This design was run with a modified .lib file in place of the original IHP SG13G2 PDK's. Gate delays, capacitances and power were changed (see the excerpt below), so these are not the results of the original IHP SG13G2. The PDK's .lef, .gds and wire RC files are unchanged.

==> src/rtl/button_event_arbiter.sv <==
// Serializes per-channel button event pulses onto one valid/ready stream via round-robin.
// Event eligible one cycle after its rising edge; output held stable until ev_ready, backlog saturates per channel.
module button_event_arbiter #(
    parameter int NUM_BTN = 5,
    parameter int CNT_W   = 2,
    parameter int ID_W    = 3
) (
    input  logic               clk,
    input  logic               reset,
    input  logic [NUM_BTN-1:0] pulse,
    input  logic               ev_ready,
    output logic               ev_valid,
    output logic [ID_W-1:0]    ev_id,
    output logic [NUM_BTN-1:0] overflow,
    input  logic               ovf_clear,
    output logic               pending
);

    typedef enum logic {IDLE, PRESENT} state_t;

    localparam logic [CNT_W-1:0] CNT_MAX = '1;
    localparam logic [ID_W-1:0]  LAST_RST = ID_W'(NUM_BTN - 1);

    state_t                          state_q, state_d;
    logic [NUM_BTN-1:0]              pulse_d_q;
    logic [NUM_BTN-1:0][CNT_W-1:0]   cnt_q, cnt_d;
    logic [NUM_BTN-1:0]              overflow_q, overflow_d;
    logic [ID_W-1:0]                 last_q, last_d;
    logic [ID_W-1:0]                 ev_id_q, ev_id_d;

    logic [NUM_BTN-1:0] nz;
    logic [ID_W-1:0]    winner;
    logic               found;
    logic               grant;
    logic [NUM_BTN-1:0] ovf_set;
    int                 idx;

    // Round-robin search over counters as registered at the start of the cycle.
    always_comb begin
        nz     = '0;
        found  = 1'b0;
        winner = '0;
        idx    = 0;
        for (int i = 0; i < NUM_BTN; i++) begin
            nz[i] = (cnt_q[i] != '0);
        end
        for (int k = 1; k <= NUM_BTN; k++) begin
            idx = (int'(last_q) + k) % NUM_BTN;
            if (!found && nz[idx[ID_W-1:0]]) begin
                found  = 1'b1;
                winner = idx[ID_W-1:0];
            end
        end
    end

    always_comb begin
        state_d = state_q;
        ev_id_d = ev_id_q;
        grant   = 1'b0;
        case (state_q)
            IDLE: begin
                if (found) begin
                    grant   = 1'b1;
                    ev_id_d = winner;
                    state_d = PRESENT;
                end
            end
            PRESENT: begin
                if (ev_ready) begin
                    if (found) begin
                        grant   = 1'b1;
                        ev_id_d = winner;
                    end else begin
                        state_d = IDLE;
                    end
                end
            end
            default: state_d = IDLE;
        endcase
        last_d = grant ? winner : last_q;
    end

    // Per-channel backlog: simultaneous event and grant cancel, saturation drops and flags.
    always_comb begin
        logic ev_i;
        logic gnt_i;
        cnt_d   = cnt_q;
        ovf_set = '0;
        ev_i    = 1'b0;
        gnt_i   = 1'b0;
        for (int i = 0; i < NUM_BTN; i++) begin
            ev_i  = pulse[i] & ~pulse_d_q[i];
            gnt_i = grant && (winner == ID_W'(i));
            if (ev_i && !gnt_i) begin
                if (cnt_q[i] == CNT_MAX) begin
                    ovf_set[i] = 1'b1;
                end else begin
                    cnt_d[i] = cnt_q[i] + 1'b1;
                end
            end else if (!ev_i && gnt_i) begin
                cnt_d[i] = cnt_q[i] - 1'b1;
            end
        end
        overflow_d = (overflow_q & ~{NUM_BTN{ovf_clear}}) | ovf_set;
    end

    always_ff @(posedge clk or posedge reset) begin
        if (reset) begin
            state_q    <= IDLE;
            pulse_d_q  <= '0;
            cnt_q      <= '0;
            overflow_q <= '0;
            last_q     <= LAST_RST;
            ev_id_q    <= '0;
        end else begin
            state_q    <= state_d;
            pulse_d_q  <= pulse;
            cnt_q      <= cnt_d;
            overflow_q <= overflow_d;
            last_q     <= last_d;
            ev_id_q    <= ev_id_d;
        end
    end

    assign ev_valid = (state_q == PRESENT);
    assign ev_id    = ev_id_q;
    assign overflow = overflow_q;
    assign pending  = |nz;

endmodule

==> config.mk <==
export PLATFORM = ihp-sg13g2
export DESIGN_NAME = button_event_arbiter
export DESIGN_NICKNAME = d
export VERILOG_FILES = /design/src/rtl/button_event_arbiter.sv
export SDC_FILE = /design/constraint.sdc
export NUM_CORES = 1
export LEC_CHECK = 0
export ABC_AREA = 1
export BUFFER_PORTS_ARGS = -buffer_cell sg13g2_buf_4
export CELL_PAD_IN_SITES_DETAIL_PLACEMENT = 1
export CELL_PAD_IN_SITES_GLOBAL_PLACEMENT = 1
export CORE_UTILIZATION = 35
export CTS_CLUSTER_DIAMETER = 150
export DETAILED_ROUTE_END_ITERATION = 12
export LIB_FILES = /design/modified/sg13g2_stdcell_typ_1p20V_25C.lib
export PLACE_DENSITY_LB_ADDON = 0.3
export SLEW_MARGIN = 5
export SYNTH_ARGS = -nofsm -noshare
export SYNTH_HDL_FRONTEND = slang
export SYNTH_SLANG_ARGS = --single-unit
==> constraint.sdc <==
create_clock -name clk -period 2.8 [get_ports clk]
set_input_delay 0.56 -clock clk [delete_from_list [all_inputs] [get_ports clk]]
set_output_delay 0.56 -clock clk [all_outputs]
set_load 0.05 [all_outputs]
==> ihp-sg13g2_excerpts/config.mk <==
# Some lines of ihp-sg13g2/config.mk
# A value set with ?= is a default, which the design's own settings replace.
export DONT_USE_CELLS += \
sg13g2_lgcp_1 \
sg13g2_sighold \
sg13g2_slgcp_1 \
sg13g2_dfrbp_2
export CORE_MARGIN ?= 17.5
export PLACE_DENSITY ?= 0.65
export MIN_ROUTING_LAYER    ?= Metal2
export MAX_ROUTING_LAYER    ?= Metal5
==> ihp-sg13g2_excerpts/tech.lef <==
# Some lines of ihp-sg13g2/lef/sg13g2_tech.lef
LAYER Metal2
  TYPE ROUTING ;
  DIRECTION VERTICAL ;
  PITCH 0.48 ;
  WIDTH 0.20 ;
END Metal2
LAYER Metal3
  TYPE ROUTING ;
  DIRECTION HORIZONTAL ;
  PITCH 0.42 ;
  WIDTH 0.20 ;
END Metal3
LAYER Metal4
  TYPE ROUTING ;
  DIRECTION VERTICAL ;
  PITCH 0.48 ;
  WIDTH 0.20 ;
END Metal4
LAYER Metal5
  TYPE ROUTING ;
  DIRECTION HORIZONTAL ;
  PITCH 0.42 ;
  WIDTH 0.20 ;
END Metal5
# Some lines of ihp-sg13g2/lef/sg13g2_stdcell.lef
SITE CoreSite
  CLASS CORE ;
  SIZE 0.48 BY 3.78 ;
END CoreSite
==> ihp-sg13g2_excerpts/setRC.tcl <==
# Some lines of ihp-sg13g2/setRC.tcl
# kohm/um and pF/um, for estimates until the routed wires are extracted.
set_layer_rc -layer Metal2 -resistance 2.53519E-03 -capacitance 1.69121E-04
set_layer_rc -layer Metal3 -resistance 1.54329E-03 -capacitance 1.82832E-04
set_layer_rc -layer Metal4 -resistance 6.31424E-04 -capacitance 1.66454E-04
set_layer_rc -layer Metal5 -resistance 6.84051E-04 -capacitance 8.57431E-05
set_wire_rc -signal -resistance 2.07259E-03 -capacitance 1.73072E-04
set_wire_rc -clock -resistance 2.48603E-03 -capacitance 1.44812E-04
==> ihp-sg13g2_excerpts/modified/cells.lib <==
/* modified .lib: these are not the original PDK's values */
/* An excerpt, not the whole library; the values are the modified ones that the flow read. Cells:
   for some kinds of gate, the type with the most instances after synthesis of run 1. Some cells of
   the worst setup path after layout of run 1 are included. Delay tables are given for some arcs of
   that path, cut to the rows and columns near its slews and loads. Where several tables fit an
   arc's edges, the slowest sets its delay; tables that set no delay on this path are left out. The
   other tables are samples, cut to their first index points. Everything else is left out. */
/* /design/modified/sg13g2_stdcell_typ_1p20V_25C.lib (modified) */
library (sg13g2_stdcell_typ_1p20V_25C) {
  delay_model : table_lookup;
  capacitive_load_unit (1,pf);
  leakage_power_unit : "1pW";
  time_unit : "1ns";
  voltage_unit : "1V";
  nom_voltage : 1.2;
  power_lut_template (POWER_7x7ds1) {
    variable_1 : input_transition_time;
    variable_2 : total_output_net_capacitance;
  }
  lu_table_template (TIMING_DELAY_7x7ds1) {
    variable_1 : input_net_transition;
    variable_2 : total_output_net_capacitance;
  }
  power_lut_template (passive_POWER_7x1ds1) {
    variable_1 : input_transition_time;
  }
  cell (sg13g2_a21oi_1) {
    area : 9.072;
    cell_leakage_power : 123.635;
    pin (Y) {
      direction : "output";
      function : "!((A1*A2)+B1)";
      timing () {
        related_pin : "A1";
        timing_sense : negative_unate;
        timing_type : combinational;
        cell_rise (TIMING_DELAY_7x7ds1) {
          index_1 ("0.0186, 0.0966");
          index_2 ("0.001, 0.0234");
          values ( \
            "0.0713035, 0.271629", \
            "0.110425, 0.320966" \
          );
        }
      }
    }
    pin (A1) {
      direction : "input";
      capacitance : 0.00235086;
    }
    pin (A2) {
      direction : "input";
      capacitance : 0.0023786;
    }
    pin (B1) {
      direction : "input";
      capacitance : 0.00224507;
    }
  }
  cell (sg13g2_buf_2) {
    area : 9.072;
    pin (X) {
      direction : "output";
      function : "A";
      timing () {
        related_pin : "A";
        timing_sense : positive_unate;
        timing_type : combinational;
        cell_rise (TIMING_DELAY_7x7ds1) {
          index_1 ("0.0186, 0.0966, 0.174, 0.3294");
          index_2 ("0.001, 0.0468, 0.078");
          values ( \
            "0.0908306, 0.204447, 0.275347", \
            "0.151484, 0.266851, 0.337673", \
            "0.190727, 0.308495, 0.379425", \
            "0.247523, 0.372142, 0.441917" \
          );
        }
      }
    }
    pin (A) {
      direction : "input";
      capacitance : 0.00199064;
    }
  }
  cell (sg13g2_buf_8) {
    area : 23.5872;
    cell_leakage_power : 886.643;
    pin (X) {
      direction : "output";
      function : "A";
    }
    pin (A) {
      direction : "input";
      capacitance : 0.00650999;
    }
  }
  cell (sg13g2_dfrbpq_1) {
    area : 48.9888;
    cell_leakage_power : 387.992;
    pin (Q) {
      direction : "output";
      function : "IQ";
    }
    pin (CLK) {
      direction : "input";
      capacitance : 0.00240962;
      internal_power () {
        rise_power (passive_POWER_7x1ds1) {
          index_1 ("0.0186, 0.0966, 0.174");
          values ( \
            "0.0130352, 0.0125794, 0.0126105" \
          );
        }
      }
    }
    pin (D) {
      direction : "input";
      capacitance : 0.00123507;
    }
    pin (RESET_B) {
      direction : "input";
      capacitance : 0.00442539;
    }
    ff (IQ,IQN) {
      clear : "RESET_B'";
      clocked_on : "CLK";
      next_state : "D";
    }
  }
  cell (sg13g2_dfrbpq_2) {
    area : 50.8032;
    pin (Q) {
      direction : "output";
      function : "IQ";
      timing () {
        related_pin : "CLK";
        timing_sense : non_unate;
        timing_type : rising_edge;
        cell_rise (TIMING_DELAY_7x7ds1) {
          index_1 ("0.0186, 0.0966, 0.174");
          index_2 ("0.001, 0.0468, 0.078");
          values ( \
            "0.231121, 0.330158, 0.39027", \
            "0.282939, 0.381963, 0.442029", \
            "0.318387, 0.417389, 0.477399" \
          );
        }
      }
    }
    pin (CLK) {
      direction : "input";
      capacitance : 0.00241778;
    }
    pin (D) {
      direction : "input";
      capacitance : 0.00123825;
    }
    pin (RESET_B) {
      direction : "input";
      capacitance : 0.00446373;
    }
    ff (IQ,IQN) {
      clear : "RESET_B'";
      clocked_on : "CLK";
      next_state : "D";
    }
  }
  cell (sg13g2_inv_1) {
    area : 5.4432;
    cell_leakage_power : 66.1534;
    pin (Y) {
      direction : "output";
      function : "!(A)";
      timing () {
        related_pin : "A";
        timing_sense : negative_unate;
        timing_type : combinational;
        cell_fall (TIMING_DELAY_7x7ds1) {
          index_1 ("0.174, 0.3294");
          index_2 ("0.001, 0.0234");
          values ( \
            "0.0781305, 0.235437", \
            "0.0991506, 0.314402" \
          );
        }
      }
      internal_power () {
        related_pin : "A";
        rise_power (POWER_7x7ds1) {
          index_1 ("0.0186, 0.0966");
          index_2 ("0.001, 0.0234");
          values ( \
            "0.00141208, 0.00181585", \
            "0.00141167, 0.00159109" \
          );
        }
      }
    }
    pin (A) {
      direction : "input";
      capacitance : 0.00286745;
    }
  }
  cell (sg13g2_nand2_1) {
    area : 7.2576;
    cell_leakage_power : 73.9335;
    pin (Y) {
      direction : "output";
      function : "!(A*B)";
      internal_power () {
        related_pin : "B";
        rise_power (POWER_7x7ds1) {
          index_1 ("0.0186, 0.0966");
          index_2 ("0.001, 0.0234, 0.039");
          values ( \
            "0.00210997, 0.00226955, 0.00224286", \
            "0.00194495, 0.00212231, 0.00212793" \
          );
        }
      }
    }
    pin (A) {
      direction : "input";
      capacitance : 0.00305909;
    }
    pin (B) {
      direction : "input";
      capacitance : 0.00315681;
    }
  }
  cell (sg13g2_nand2_2) {
    area : 10.8864;
    pin (Y) {
      direction : "output";
      function : "!(A*B)";
      timing () {
        related_pin : "A";
        timing_sense : negative_unate;
        timing_type : combinational;
        cell_rise (TIMING_DELAY_7x7ds1) {
          index_1 ("0.0186, 0.0966, 0.174");
          index_2 ("0.001, 0.0468");
          values ( \
            "0.0231026, 0.0979632", \
            "0.0440382, 0.146168", \
            "0.0541539, 0.184148" \
          );
        }
      }
    }
    pin (A) {
      direction : "input";
      capacitance : 0.00592712;
    }
    pin (B) {
      direction : "input";
      capacitance : 0.00605592;
    }
  }
  cell (sg13g2_nor2_1) {
    area : 7.2576;
    cell_leakage_power : 70.485;
    pin (Y) {
      direction : "output";
      function : "!(A+B)";
    }
    pin (A) {
      direction : "input";
      capacitance : 0.00352719;
    }
    pin (B) {
      direction : "input";
      capacitance : 0.00338611;
    }
  }
  cell (sg13g2_nor2_2) {
    area : 10.8864;
    pin (Y) {
      direction : "output";
      function : "!(A+B)";
      timing () {
        related_pin : "B";
        timing_sense : negative_unate;
        timing_type : combinational;
        cell_rise (TIMING_DELAY_7x7ds1) {
          index_1 ("0.0186, 0.0966, 0.174");
          index_2 ("0.001, 0.0234");
          values ( \
            "0.0565308, 0.180757", \
            "0.0938845, 0.2425", \
            "0.113106, 0.294136" \
          );
        }
      }
    }
    pin (A) {
      direction : "input";
      capacitance : 0.00673185;
    }
    pin (B) {
      direction : "input";
      capacitance : 0.00650101;
    }
  }
  cell (sg13g2_o21ai_1) {
    area : 9.072;
    cell_leakage_power : 89.9144;
    pin (Y) {
      direction : "output";
      function : "!((A1+A2)*B1)";
      timing () {
        related_pin : "B1";
        timing_sense : negative_unate;
        timing_type : combinational;
        when : "(!A1 * A2)";
        cell_rise (TIMING_DELAY_7x7ds1) {
          index_1 ("0.0186, 0.0966, 0.174");
          index_2 ("0.001, 0.0234, 0.039");
          values ( \
            "0.0474425, 0.187992, 0.282633", \
            "0.0904855, 0.266533, 0.363233", \
            "0.113147, 0.332045, 0.436664" \
          );
        }
      }
    }
    pin (A1) {
      direction : "input";
      capacitance : 0.00330412;
    }
    pin (A2) {
      direction : "input";
      capacitance : 0.00327379;
    }
    pin (B1) {
      direction : "input";
      capacitance : 0.00314544;
    }
  }
  cell (sg13g2_xnor2_1) {
    area : 14.5152;
    cell_leakage_power : 118.808;
    pin (Y) {
      direction : "output";
      function : "!(A^B)";
      timing () {
        related_pin : "A";
        timing_sense : non_unate;
        timing_type : combinational;
        cell_rise (TIMING_DELAY_7x7ds1) {
          index_1 ("0.0186, 0.0966, 0.174");
          index_2 ("0.001, 0.0234, 0.039");
          values ( \
            "0.0647314, 0.221834, 0.328853", \
            "0.097506, 0.260114, 0.367566", \
            "0.117866, 0.293177, 0.401557" \
          );
        }
      }
    }
    pin (A) {
      direction : "input";
      capacitance : 0.00500339;
    }
    pin (B) {
      direction : "input";
      capacitance : 0.0045286;
    }
  }
}
(results with the modified .lib)
**Cells and area after synthesis of run 1, for the excerpt's cell types**

Cells by type:

| library cell | number | total area (um2) |
|---|---|---|
| nand2_1 | 102 | 740.3 |
| inv_1 | 52 | 283.0 |
| dfrbpq_1 | 25 | 1224.7 |
| nand2_2 | 11 | 119.8 |
| o21ai_1 | 10 | 90.7 |
| xnor2_1 | 5 | 72.6 |
| nor2_1 | 5 | 36.3 |
| buf_8 | 2 | 47.2 |
| a21oi_1 | 2 | 18.1 |
| nor2_2 | 1 | 10.9 |
| other types (10) | 70 | 705.8 |
| total | 285 | 3349.4 |

**Cell delays on the worst setup path of the routed design of run 1**

With extracted wires. A load is pins plus wire; the timer also models wire resistance, so a delay can differ from the table's value at that load.

- Path type: register to register
- Clock arrival at the launching flip-flop: 0.3202 ns

Arcs:

| library cell | arc | edges | input wire delay (ns) | slew at the input (ns) | load capacitance (pF) | cell delay (ns) |
|---|---|---|---|---|---|---|
| dfrbpq_2 | CLK -> Q | rise -> rise | 0.0000 | 0.0762 | 0.0477 | 0.3696 |
| xnor2_1 | A -> Y | rise -> rise | 0.0007 | 0.1434 | 0.0191 | 0.2472 |
| buf_2 | A -> X | rise -> rise | 0.0003 | 0.2233 | 0.0151 | 0.2455 |
| nand2_2 | A -> Y | rise -> fall | 0.0002 | 0.0781 | 0.0070 | 0.0667 |
| nand2_2 | A -> Y | fall -> rise | 0.0001 | 0.0483 | 0.0076 | 0.0434 |
| nand2b_1 | A_N -> Y | rise -> rise | 0.0001 | 0.0461 | 0.0090 | 0.0986 |
| nand3_1 | A -> Y | rise -> fall | 0.0001 | 0.0588 | 0.0117 | 0.1409 |
| nand2_2 | A -> Y | fall -> rise | 0.0001 | 0.1350 | 0.0165 | 0.0883 |
| nand2_2 | A -> Y | rise -> fall | 0.0001 | 0.0698 | 0.0134 | 0.0818 |
| nor2_2 | B -> Y | fall -> rise | 0.0002 | 0.0653 | 0.0087 | 0.1268 |
| buf_2 | A -> X | rise -> rise | 0.0001 | 0.1079 | 0.0197 | 0.2043 |
| buf_1 | A -> X | rise -> rise | 0.0004 | 0.0850 | 0.0064 | 0.1524 |
| nand3b_1 | B -> Y | rise -> fall | 0.0001 | 0.0604 | 0.0046 | 0.1038 |
| nand3_1 | C -> Y | fall -> rise | 0.0000 | 0.0756 | 0.0156 | 0.1152 |
| nand2_2 | A -> Y | rise -> fall | 0.0001 | 0.0990 | 0.0186 | 0.1081 |
| inv_2 | A -> Y | fall -> rise | 0.0004 | 0.0865 | 0.0109 | 0.0789 |
| nand2_1 | A -> Y | rise -> fall | 0.0001 | 0.0621 | 0.0037 | 0.0625 |
| o21ai_1 | B1 -> Y | fall -> rise | 0.0000 | 0.0454 | 0.0099 | 0.1228 |
| inv_1 | A -> Y | rise -> fall | 0.0000 | 0.2387 | 0.0035 | 0.1074 |
| nand2_1 | A -> Y | fall -> rise | 0.0000 | 0.0791 | 0.0040 | 0.0562 |
| nand2_1 | A -> Y | rise -> fall | 0.0000 | 0.0427 | 0.0040 | 0.0573 |

- Arrival: 3.0010 ns
- Required time: 2.9606 ns
- Path slack: -0.0404 ns

(results with the modified .lib)
==> results.sh, run 1 <==
export IMPL_r2r_start="last_q[2]$_DFFE_PP1P_"
export IMPL_cp_top_family="simple AND/OR/NAND/NOR gates"
export IMPL_ys_seq_elements=25
export IMPL_clk_latency_ns=0.32
export IMPL_nFillCells=728
export IMPL_wl_metal3_mm=3.18
export IMPL_slowest_delay_ns=0.37
export IMPL_post_route_util_pct=44.1
export IMPL_chipWidth_um=133
export IMPL_grt_max_degree=9
export IMPL_syn_nets=294
export IMPL_period_needed_ns=2.84
export IMPL_hp_class="input pin to register"
export IMPL_rsz0062_at_grt="true"
export IMPL_postRouteAntennaNets=0
export IMPL_drt_iter0_drc=79
export IMPL_grt_overflow_total=0
export IMPL_vias=1889
export IMPL_required_ns=2.96
export IMPL_violations="setup timing"
export IMPL_synth_area_leader_cell="dfrbpq_1"
export IMPL_maxCapViolCount=0
export IMPL_synth_area_per_cell_sq_um=11.8
export IMPL_grt_antenna_before_repair=0
export IMPL_regToRegSetupSlack_ns=-0.04
export IMPL_path_max_fanout=8
export IMPL_taps=0
export IMPL_track_usage_pct=5.52
export IMPL_synth_comb_area_leader="simple AND/OR/NAND/NOR gates"
export IMPL_syn_to_final_growth_pct=21.3
export IMPL_n_antenna_cell=0
export IMPL_instances_no_fill=353
export IMPL_drt_pass1_iter_count=4
export IMPL_synth_compound_area_share_pct=3.63
export IMPL_clkSinkCount=25
export IMPL_critPathLaunchType="register"
export IMPL_cts_made_buffers=5
export IMPL_hold_path_depth=1
export IMPL_min_from="pulse[0]"
export IMPL_yosysSeqAreaShare_pct=36.6
export IMPL_routed_wl_mm=7.43
export IMPL_syn_inst=285
export IMPL_synth_top_area_share_pct=36.6
export IMPL_path_buf_inv=5
export IMPL_cp_cell_sequence="xnor2_1 > buf_2 > nand2_2 > nand2_2 > nand2b_1 > nand3_1 > nand2_2 > nand2_2 > nor2_2 > buf_2 > buf_1 > nand3b_1 > nand3_1 > nand2_2 > inv_2 > nand2_1 > o21ai_1 > inv_1 > nand2_1 > nand2_1"
export IMPL_grt_pass1_wl_mm=11.2
export IMPL_tritoncts="done"
export IMPL_status="finished, violations left"
export IMPL_synthTopCellsByArea="dfrbpq_1 37%, nand2_1 22%, nand3_1 11%"
export IMPL_place_area_sq_mm=0.00366
export IMPL_synth_cell_types=20
export IMPL_rows=25
export IMPL_fp_coreArea_sq_mm=0.00921
export IMPL_hold_end="pulse_d_q[0]$_DFF_PP0_"
export IMPL_worstReg2RegEnd="cnt_q[9]$_DFFE_PP0P_"
export IMPL_fmax_mhz=352
export IMPL_arrival_ns=3.00
export IMPL_crit_path_frequent_cell="nand2_2"
export IMPL_slew_headroom_pct=85.3
export IMPL_muxShareOfSynthArea_pct=0
export IMPL_endpoint_kind="register"
export IMPL_cts_root_buf="buf_4"
export IMPL_setup_ws_ns=-0.0404
export IMPL_skew_ns=0.00464
export IMPL_layout_nets=361
export IMPL_drive_gt1_share_pct=19.8
export IMPL_place_congestion=0.473
export IMPL_port_buffers=18
export IMPL_drc=0
export IMPL_dpl_hpwl_mm=5.58
export IMPL_fanout_violations=0
export IMPL_metal4_wirelength_um=166
export IMPL_final_hold_violation_count=0
export IMPL_criticalPathCategory="register to register"
export IMPL_syn_cell_area_sq_mm=0.00335
export IMPL_ioPinCount=19
export IMPL_setup_viol=7
export IMPL_wl_metal2_mm=4.08
export IMPL_grt_pass1_vias=1952
export IMPL_cp_slowest_cell="dfrbpq_2"
export IMPL_path_clk_slew_ns=0.08
export IMPL_drv_slew=0
export IMPL_yosysWarnings=1
export IMPL_dp_cells=319
export IMPL_clock_path_buffers=2
export IMPL_postCtsHoldBufs=0
export IMPL_reg2regPathDepth=20
export IMPL_start_util_pct=36.4
export IMPL_fin_area_sq_mm=0.00406
export IMPL_vias_per_cell=5.35
export IMPL_die_h_um=133
export IMPL_wl_per_cell_um=21.1
export IMPL_yosys_area_share_simple_pct=43.6
export IMPL_h_tree_depth=2
export IMPL_worst_pin_slew_ns=0.368
export IMPL_fin_crit_sh_pct=101
export IMPL_dieArea_sq_mm=0.0176
export IMPL_synthXorXnorAreaFrac_pct=3.47
[logic make-up (layout without fill, tap and decap cells)]
family          after synthesis  count (layout)
compound gates               13              13
xor+xnor                      8               8
buf+inv                      61             129
flops                        25              25
simple gates                178             178
[layout by cell type, fill, tap and decap left out, types with 2 or more instances in the layout]
cell type and count:
inv_4 3, a21oi_1 2, nand4_1 4, inv_2 8, xor2_1 3, nand3_1 39, o21ai_1 10, nand2_1 93
xnor2_1 5, buf_1 39, dfrbpq_1 22, buf_4 23, inv_1 48, nor2_2 4, nor2_1 2, buf_8 3
nand2b_1 12, buf_2 5, nand2_2 20, dfrbpq_2 3, nand3b_1 3
[cells in the mapped netlist]
cell and number:
inv_1 52, xnor2_1 5, nand4_1 4, nor2_2 1, nand2b_1 13, a21o_1 1, nand3b_1 3, nand2_2 11
xor2_1 3, inv_2 2, a21oi_1 2, nor2_1 5, nand3_1 39, buf_16 1, inv_4 2, nand2_1 102
buf_8 2, o21ai_1 10, dfrbpq_1 25, buf_1 2
[routing by layer]
layer   part of all wire (%)  global-route usage [%]
Metal5                     0                       0
Metal4                   2.2                       0
Metal3                    43                    9.15
Metal2                    55                    13.4
[area by class of cell]
class | instances | area [sq um] | area share (%)
clock buffers | 5 | 72.6 | 1.79
clock inverters | 3 | 16.3 | 0.402
inverters | 56 | 336 | 8.26
multi-input cells | 199 | 1750 | 43.0
flip-flops and latches | 25 | 1230 | 30.3
repair buffers | 65 | 660 | 16.3
[repair_timing]
action / 4_1_cts / 5_1_grt
setup buffers: 7 / 19
pin swaps: 4 / 12
endpoints found under the setup margin: 11 / 18
gates resized for setup: 9 / 23
[per-stage QoR]
step                setup TNS (ns)  hold slack, ns  setup WS (ns)
floorplan                  -0.0184           0.366        -0.0184
global placement                 0           0.394        0.00440
detailed placement          -0.264           0.395         -0.120
CTS                              0           0.358         0.0144
global route                 -2.68           0.338         -0.257
finish                      -0.191           0.367        -0.0404
[flip-flops by register name, indices dropped and copies added (netlist names)]
register and cells:
last_q 3, ev_id 1, pulse_d_q 5, cnt_q 10
overflow 5, ev_valid 1
[worst max-delay path by stage]
| stage | endpoint | cells after the start | slack [ns] | startpoint |
|---|---|---|---|---|
| after floorplan | cnt_q[9]$_DFFE_PP0P_ | 18 | -0.02 | last_q[0]$_DFFE_PP0P_ |
| after global placement | cnt_q[9]$_DFFE_PP0P_ | 21 | 0.004 | last_q[0]$_DFFE_PP0P_ |
| after detailed placement | cnt_q[9]$_DFFE_PP0P_ | 21 | -0.12 | last_q[0]$_DFFE_PP0P_ |
| after CTS | cnt_q[6]$_DFFE_PP0P_ | 21 | 0.01 | cnt_q[2]$_DFFE_PP0P_ |
| after global routing | cnt_q[9]$_DFFE_PP0P_ | 20 | -0.26 | last_q[2]$_DFFE_PP1P_ |
| final | cnt_q[9]$_DFFE_PP0P_ | 20 | -0.04 | last_q[2]$_DFFE_PP1P_ |
[worst reg2reg max path: cells and delay by family, from the launching register on]
| family | cells | stage delay, ns |
|---|---|---|
| buffers and inverters | 5 | 0.79 |
| DFF | 1 | 0.37 |
| xor gates and xnor gates | 1 | 0.25 |
| and+or+nand+nor | 13 | 1.16 |
| AOI/OAI and AO/OA | 1 | 0.12 |
Power of run 1 is not shown: default switching activity piles up to over one toggle a cycle in this logic, so the estimate is an artifact.
==> run 2, diff against run 1 <==
--- a/config.mk
+++ b/config.mk
@@ -8,7 +8,7 @@
 export ABC_AREA = 1
 export BUFFER_PORTS_ARGS = -buffer_cell sg13g2_buf_4
 export CELL_PAD_IN_SITES_DETAIL_PLACEMENT = 1
-export CELL_PAD_IN_SITES_GLOBAL_PLACEMENT = 1
+export CELL_PAD_IN_SITES_GLOBAL_PLACEMENT = 2
 export CORE_UTILIZATION = 35
 export CTS_CLUSTER_DIAMETER = 150
 export DETAILED_ROUTE_END_ITERATION = 12
(results with the modified .lib)
==> run 2 against run 1 <==
Net effect:
- critical path depth down 1
- the flow now finishes without violations
- clock skew up 0.0030 ns
- register-to-register slack better by 0.08 ns
- wire length down 1.6%
- die area unchanged
- highest routed layer unchanged
==> results.sh, run 2 (synthesis results as in run 1) <==
export IMPL_chipWidth_um=133
export IMPL_fin_area_sq_mm=0.00403
export IMPL_place_area_sq_mm=0.00364
export IMPL_dp_cells=316
export IMPL_vias_per_cell=5.27
export IMPL_final_cell_mix="94 x nand2_1, 49 x inv_1, 41 x buf_1"
export IMPL_fp_coreArea_sq_mm=0.00921
export IMPL_grt_antenna_before_repair=0
export IMPL_drv_slew=0
export IMPL_fmax_mhz=362
export IMPL_clock_path_buffers=2
export IMPL_cts_root_buf="buf_4"
export IMPL_grt_max_degree=9
export IMPL_largest_register_ffs=10
export IMPL_layout_nets=360
export IMPL_instances_no_fill=352
export IMPL_drt_iter0_drc=71
export IMPL_path_clk_slew_ns=0.08
export IMPL_arrival_ns=2.93
export IMPL_status="complete, no violations"
export IMPL_maxCapViolCount=0
export IMPL_drt_pass1_iter_count=4
export IMPL_postCtsHoldBufs=0
export IMPL_period_needed_ns=2.76
export IMPL_r2r_start="last_q[0]$_DFFE_PP0P_"
export IMPL_port_buffers=18
export IMPL_n_antenna_cell=0
export IMPL_skew_ns=0.00762
export IMPL_grt_overflow_total=0
export IMPL_final_hold_violation_count=0
export IMPL_required_ns=2.96
export IMPL_vias=1856
export IMPL_setup_viol=0
export IMPL_slew_headroom_pct=85.7
export IMPL_syn_to_final_growth_pct=20.4
export IMPL_final_common_cell="nand2_1"
export IMPL_track_usage_pct=5.76
export IMPL_tritoncts="done"
export IMPL_hp_class="input pin to register"
export IMPL_fin_crit_sh_pct=98.7
export IMPL_grt_pass1_wl_mm=11.5
export IMPL_drive_gt1_share_pct=19.0
export IMPL_cts_made_buffers=5
export IMPL_clkSinkCount=25
export IMPL_regMostFlops="cnt_q"
export IMPL_taps=0
export IMPL_grt_pass1_vias=1901
export IMPL_worst_pin_slew_ns=0.357
export IMPL_wl_per_cell_um=20.8
export IMPL_die_h_um=133
export IMPL_endpoint_kind="register"
export IMPL_start_util_pct=36.4
export IMPL_cp_startpoint="last_q[0]$_DFFE_PP0P_"
export IMPL_postRouteAntennaNets=0
export IMPL_min_from="pulse[3]"
export IMPL_clk_latency_ns=0.33
export IMPL_dpl_hpwl_mm=5.76
export IMPL_dieArea_sq_mm=0.0176
export IMPL_rsz0062_at_grt="true"
export IMPL_drc=0
export IMPL_fanout_violations=0
export IMPL_critPathLaunchType="register"
export IMPL_h_tree_depth=2
export IMPL_rows=25
export IMPL_criticalPathCategory="register to register"
export IMPL_routed_wl_mm=7.31
export IMPL_place_congestion=0.471
export IMPL_path_max_fanout=8
export IMPL_ioPinCount=19
[run 2: timing repair]
item                                    CTS  global route
pin swaps                                 4            17
gates resized for setup                   8            22
endpoints found under the setup margin    8            18
setup buffers                             5            23
cloned                                    0             0
[run 2: path summary, 6_finish.rpt]
kind,endpoint,slack (ns),cells after the start
max in group asynchronous,ev_valid$_DFF_PP0_,1.56,3
min in group asynchronous,pulse_d_q[3]$_DFF_PP0_,0.72,2
min,pulse_d_q[3]$_DFF_PP0_,0.36,1
max,cnt_q[2]$_DFFE_PP0P_,0.04,19
min reg2reg,cnt_q[5]$_DFFE_PP0P_,0.42,2
max reg2reg,cnt_q[2]$_DFFE_PP0P_,0.04,19
[run 2: cell type report]
cell class,count,area [sq um]
Inverter,56,334
Timing Repair Buffer,64,628
Fill cell,735,5180
Sequential cell,25,1230
Clock buffer,5,72.6
Clock inverter,3,16.3
Multi-Input combinational cell,199,1750
[run 2: through the flow]
step	hold WS (ns)	worst slack, ns	TNS [ns]	util (%)
final	0.358	0.0372	0	43.8
after global routing	0.328	-0.214	-1.43	43.8
after CTS	0.349	0.00942	0	41.1
after detailed placement	0.394	-0.0683	-0.0890	39.5
after global placement	0.397	-0.0261	-0.0261	39.5
after floorplan	0.366	-0.0184	-0.0184	-
[run 2: worst max-delay path, cell delays in order, from the launching register on]
cell	delay, ns
dfrbpq_2	0.34
xnor2_1	0.25
buf_1	0.20
nand2_2	0.05
nand2_2	0.05
nand2_1	0.05
nand3_1	0.13
nand2_2	0.10
nand2_2	0.09
nor2_2	0.17
nand3_1	0.18
buf_2	0.20
nand2_2	0.07
inv_4	0.07
buf_1	0.12
nand3b_1	0.08
buf_1	0.18
nand3_1	0.11
nand2_1	0.07
xnor2_1	0.10
[run 2: layer usage]
| layer | wire length, um | GRT usage (%) | vias up |
|---|---|---|---|
| Metal2 | 4310 | 15.2 | 816 |
| Metal1 | - | - | 1022 |
| Metal5 | 0 | 0 | - |
| Metal4 | 56 | 0 | 0 |
| Metal3 | 2940 | 8.61 | 18 |
Power of run 2 is left out for the same reason.
==> run 3, diff against run 2 <==
--- a/config.mk
+++ b/config.mk
@@ -6,12 +6,12 @@
 export NUM_CORES = 1
 export LEC_CHECK = 0
 export ABC_AREA = 1
-export BUFFER_PORTS_ARGS = -buffer_cell sg13g2_buf_4
 export CELL_PAD_IN_SITES_DETAIL_PLACEMENT = 1
 export CELL_PAD_IN_SITES_GLOBAL_PLACEMENT = 2
 export CORE_UTILIZATION = 35
 export CTS_CLUSTER_DIAMETER = 150
 export DETAILED_ROUTE_END_ITERATION = 12
+export DONT_BUFFER_PORTS = 1
 export LIB_FILES = /design/modified/sg13g2_stdcell_typ_1p20V_25C.lib
 export PLACE_DENSITY_LB_ADDON = 0.3
 export SLEW_MARGIN = 5
(results with the modified .lib)
==> run 3 against run 2 <==
Net effect:
- global-route usage decreased by 0.17 points
- critical path depth decreased by 8
- wire length shrank 0.92%
- sequential share of layout area increased by 1.1 points
- register-to-register slack about the same
- critical path type is now register to output pin
==> results.sh, run 3 (synthesis results as in run 1) <==
export IMPL_status="complete, no violations"
export IMPL_fmax_mhz=358
export IMPL_crit_path_frequent_cell="nand2_2"
export IMPL_maxCapViolCount=0
export IMPL_ioPinCount=19
export IMPL_clock_path_buffers=2
export IMPL_wl_per_cell_um=21.4
export IMPL_vias_per_cell=5.32
export IMPL_drt_iter0_drc=112
export IMPL_hp_class="input pin to register"
export IMPL_final_common_cell="nand2_1"
export IMPL_cts_made_buffers=5
export IMPL_n_antenna_cell=0
export IMPL_die_h_um=133
export IMPL_grt_antenna_before_repair=0
export IMPL_rsz0062_at_grt="true"
export IMPL_path_buf_inv=2
export IMPL_syn_to_final_growth_pct=16.4
export IMPL_h_tree_depth=2
export IMPL_path_max_fanout=8
export IMPL_regArea_sq_mm=0.00123
export IMPL_arrival_ns=2.24
export IMPL_final_hold_violation_count=0
export IMPL_place_ws_ns=-0.0340
export IMPL_clkSinkCount=25
export IMPL_path_clk_slew_ns=0.08
export IMPL_period_needed_ns=2.80
export IMPL_grt_pass1_wl_mm=11.3
export IMPL_cp_slowest_cell="dfrbpq_2"
export IMPL_grt_overflow_total=0
export IMPL_setup_ws_ns=0.00403
export IMPL_routed_wl_mm=7.24
export IMPL_cp_cell_sequence="xor2_1 > buf_2 > nand2_2 > nand2_2 > nand2_2 > nand3_1 > nand2_2 > nand2_2 > nor2_2 > nand3_1 > buf_8"
export IMPL_regMostFlops="cnt_q"
export IMPL_final_cell_mix="83 x nand2_1, 45 x inv_1, 43 x buf_1"
export IMPL_fin_crit_sh_pct=99.9
export IMPL_place_congestion=0.486
export IMPL_start_util_pct=36.4
export IMPL_cp_top_family="simple AND/OR/NAND/NOR gates"
export IMPL_grt_pass1_vias=1857
export IMPL_drc=0
export IMPL_critPathLaunchType="register"
export IMPL_required_ns=2.24
export IMPL_place_area_sq_mm=0.00340
export IMPL_port_buffers=0
export IMPL_postRouteAntennaNets=0
export IMPL_endpoint_kind="output pin"
export IMPL_multiInputGateArea_sq_mm=0.00179
export IMPL_worst_pin_slew_ns=0.377
export IMPL_drv_slew=0
export IMPL_dieArea_sq_mm=0.0176
export IMPL_vias=1804
export IMPL_largest_register_ffs=10
export IMPL_dpl_hpwl_mm=5.54
export IMPL_rows=25
export IMPL_drive_gt1_share_pct=19.5
export IMPL_slowest_delay_ns=0.37
export IMPL_postCtsHoldBufs=0
export IMPL_fp_coreArea_sq_mm=0.00921
export IMPL_taps=0
export IMPL_chipWidth_um=133
export IMPL_skew_ns=0.0108
export IMPL_fanout_violations=0
export IMPL_setup_viol=0
export IMPL_tritoncts="done"
export IMPL_cts_root_buf="buf_4"
export IMPL_fin_area_sq_mm=0.00390
export IMPL_grt_max_degree=9
export IMPL_clk_latency_ns=0.33
export IMPL_drt_pass1_iter_count=6
export IMPL_nFillCells=726
export IMPL_slew_headroom_pct=85.0
export IMPL_track_usage_pct=5.58
export IMPL_criticalPathCategory="register to output pin"
export IMPL_layout_nets=347
## run 3: cell count changes in the layout (fill, tap and decap cells not counted), sizes merged
cell	change
buf	-13
## run 3: cell type report
| class | instances | share of cell area (%) |
|---|---|---|
| Multi-Input combinational cell | 199 | 45.8 |
| Sequential cell | 25 | 31.6 |
| Timing Repair Buffer | 51 | 11.4 |
| Inverter | 56 | 8.94 |
| Clock buffer | 5 | 1.86 |
| Clock inverter | 3 | 0.419 |
## run 3: final timing paths
path	from	end	slack, ns	cells past startpoint
setup reg to reg	last_q[2]$_DFFE_PP1P_	cnt_q[8]$_DFFE_PP0P_	0.03	17
hold reg to reg	cnt_q[8]$_DFFE_PP0P_	cnt_q[8]$_DFFE_PP0P_	0.42	1
max in group asynchronous	reset	pulse_d_q[1]$_DFF_PP0_	1.73	2
min in group asynchronous	reset	ev_id[2]$_DFFE_PP0P_	0.58	1
setup / recovery	last_q[2]$_DFFE_PP1P_	pending	0.004	11
hold / removal	pulse[3]	pulse_d_q[3]$_DFF_PP0_	0.26	0
## run 3: through the flow
| stage | cells | TNS [ns] | util (%) | hold WS, ns |
|---|---|---|---|---|
| 2_1_floorplan | 285 | -0.0184 | - | 0.366 |
| 3_3_place_gp | 301 | -0.0208 | 36.9 | 0.383 |
| 3_5_place_dp | 301 | -0.0340 | 36.9 | 0.394 |
| 4_1_cts | 317 | -0.0118 | 39.0 | 0.240 |
| 5_1_grt | 339 | -2.23 | 42.3 | 0.218 |
| 6_report | 339 | 0 | 42.3 | 0.257 |
## run 3: what timing repair did
| action | CTS | global route |
|---|---|---|
| resized for setup | 11 | 40 |
| pin swaps | 4 | 17 |
| setup endpoints to repair | 5 | 19 |
| setup buffers | 8 | 22 |
## run 3: layer usage
metal,track usage [%],wire length [um]
Metal4,0,121
Metal2,14.7,4200
Metal3,8.39,2920
Metal5,0,0
Power of run 3 is left out for the same reason.
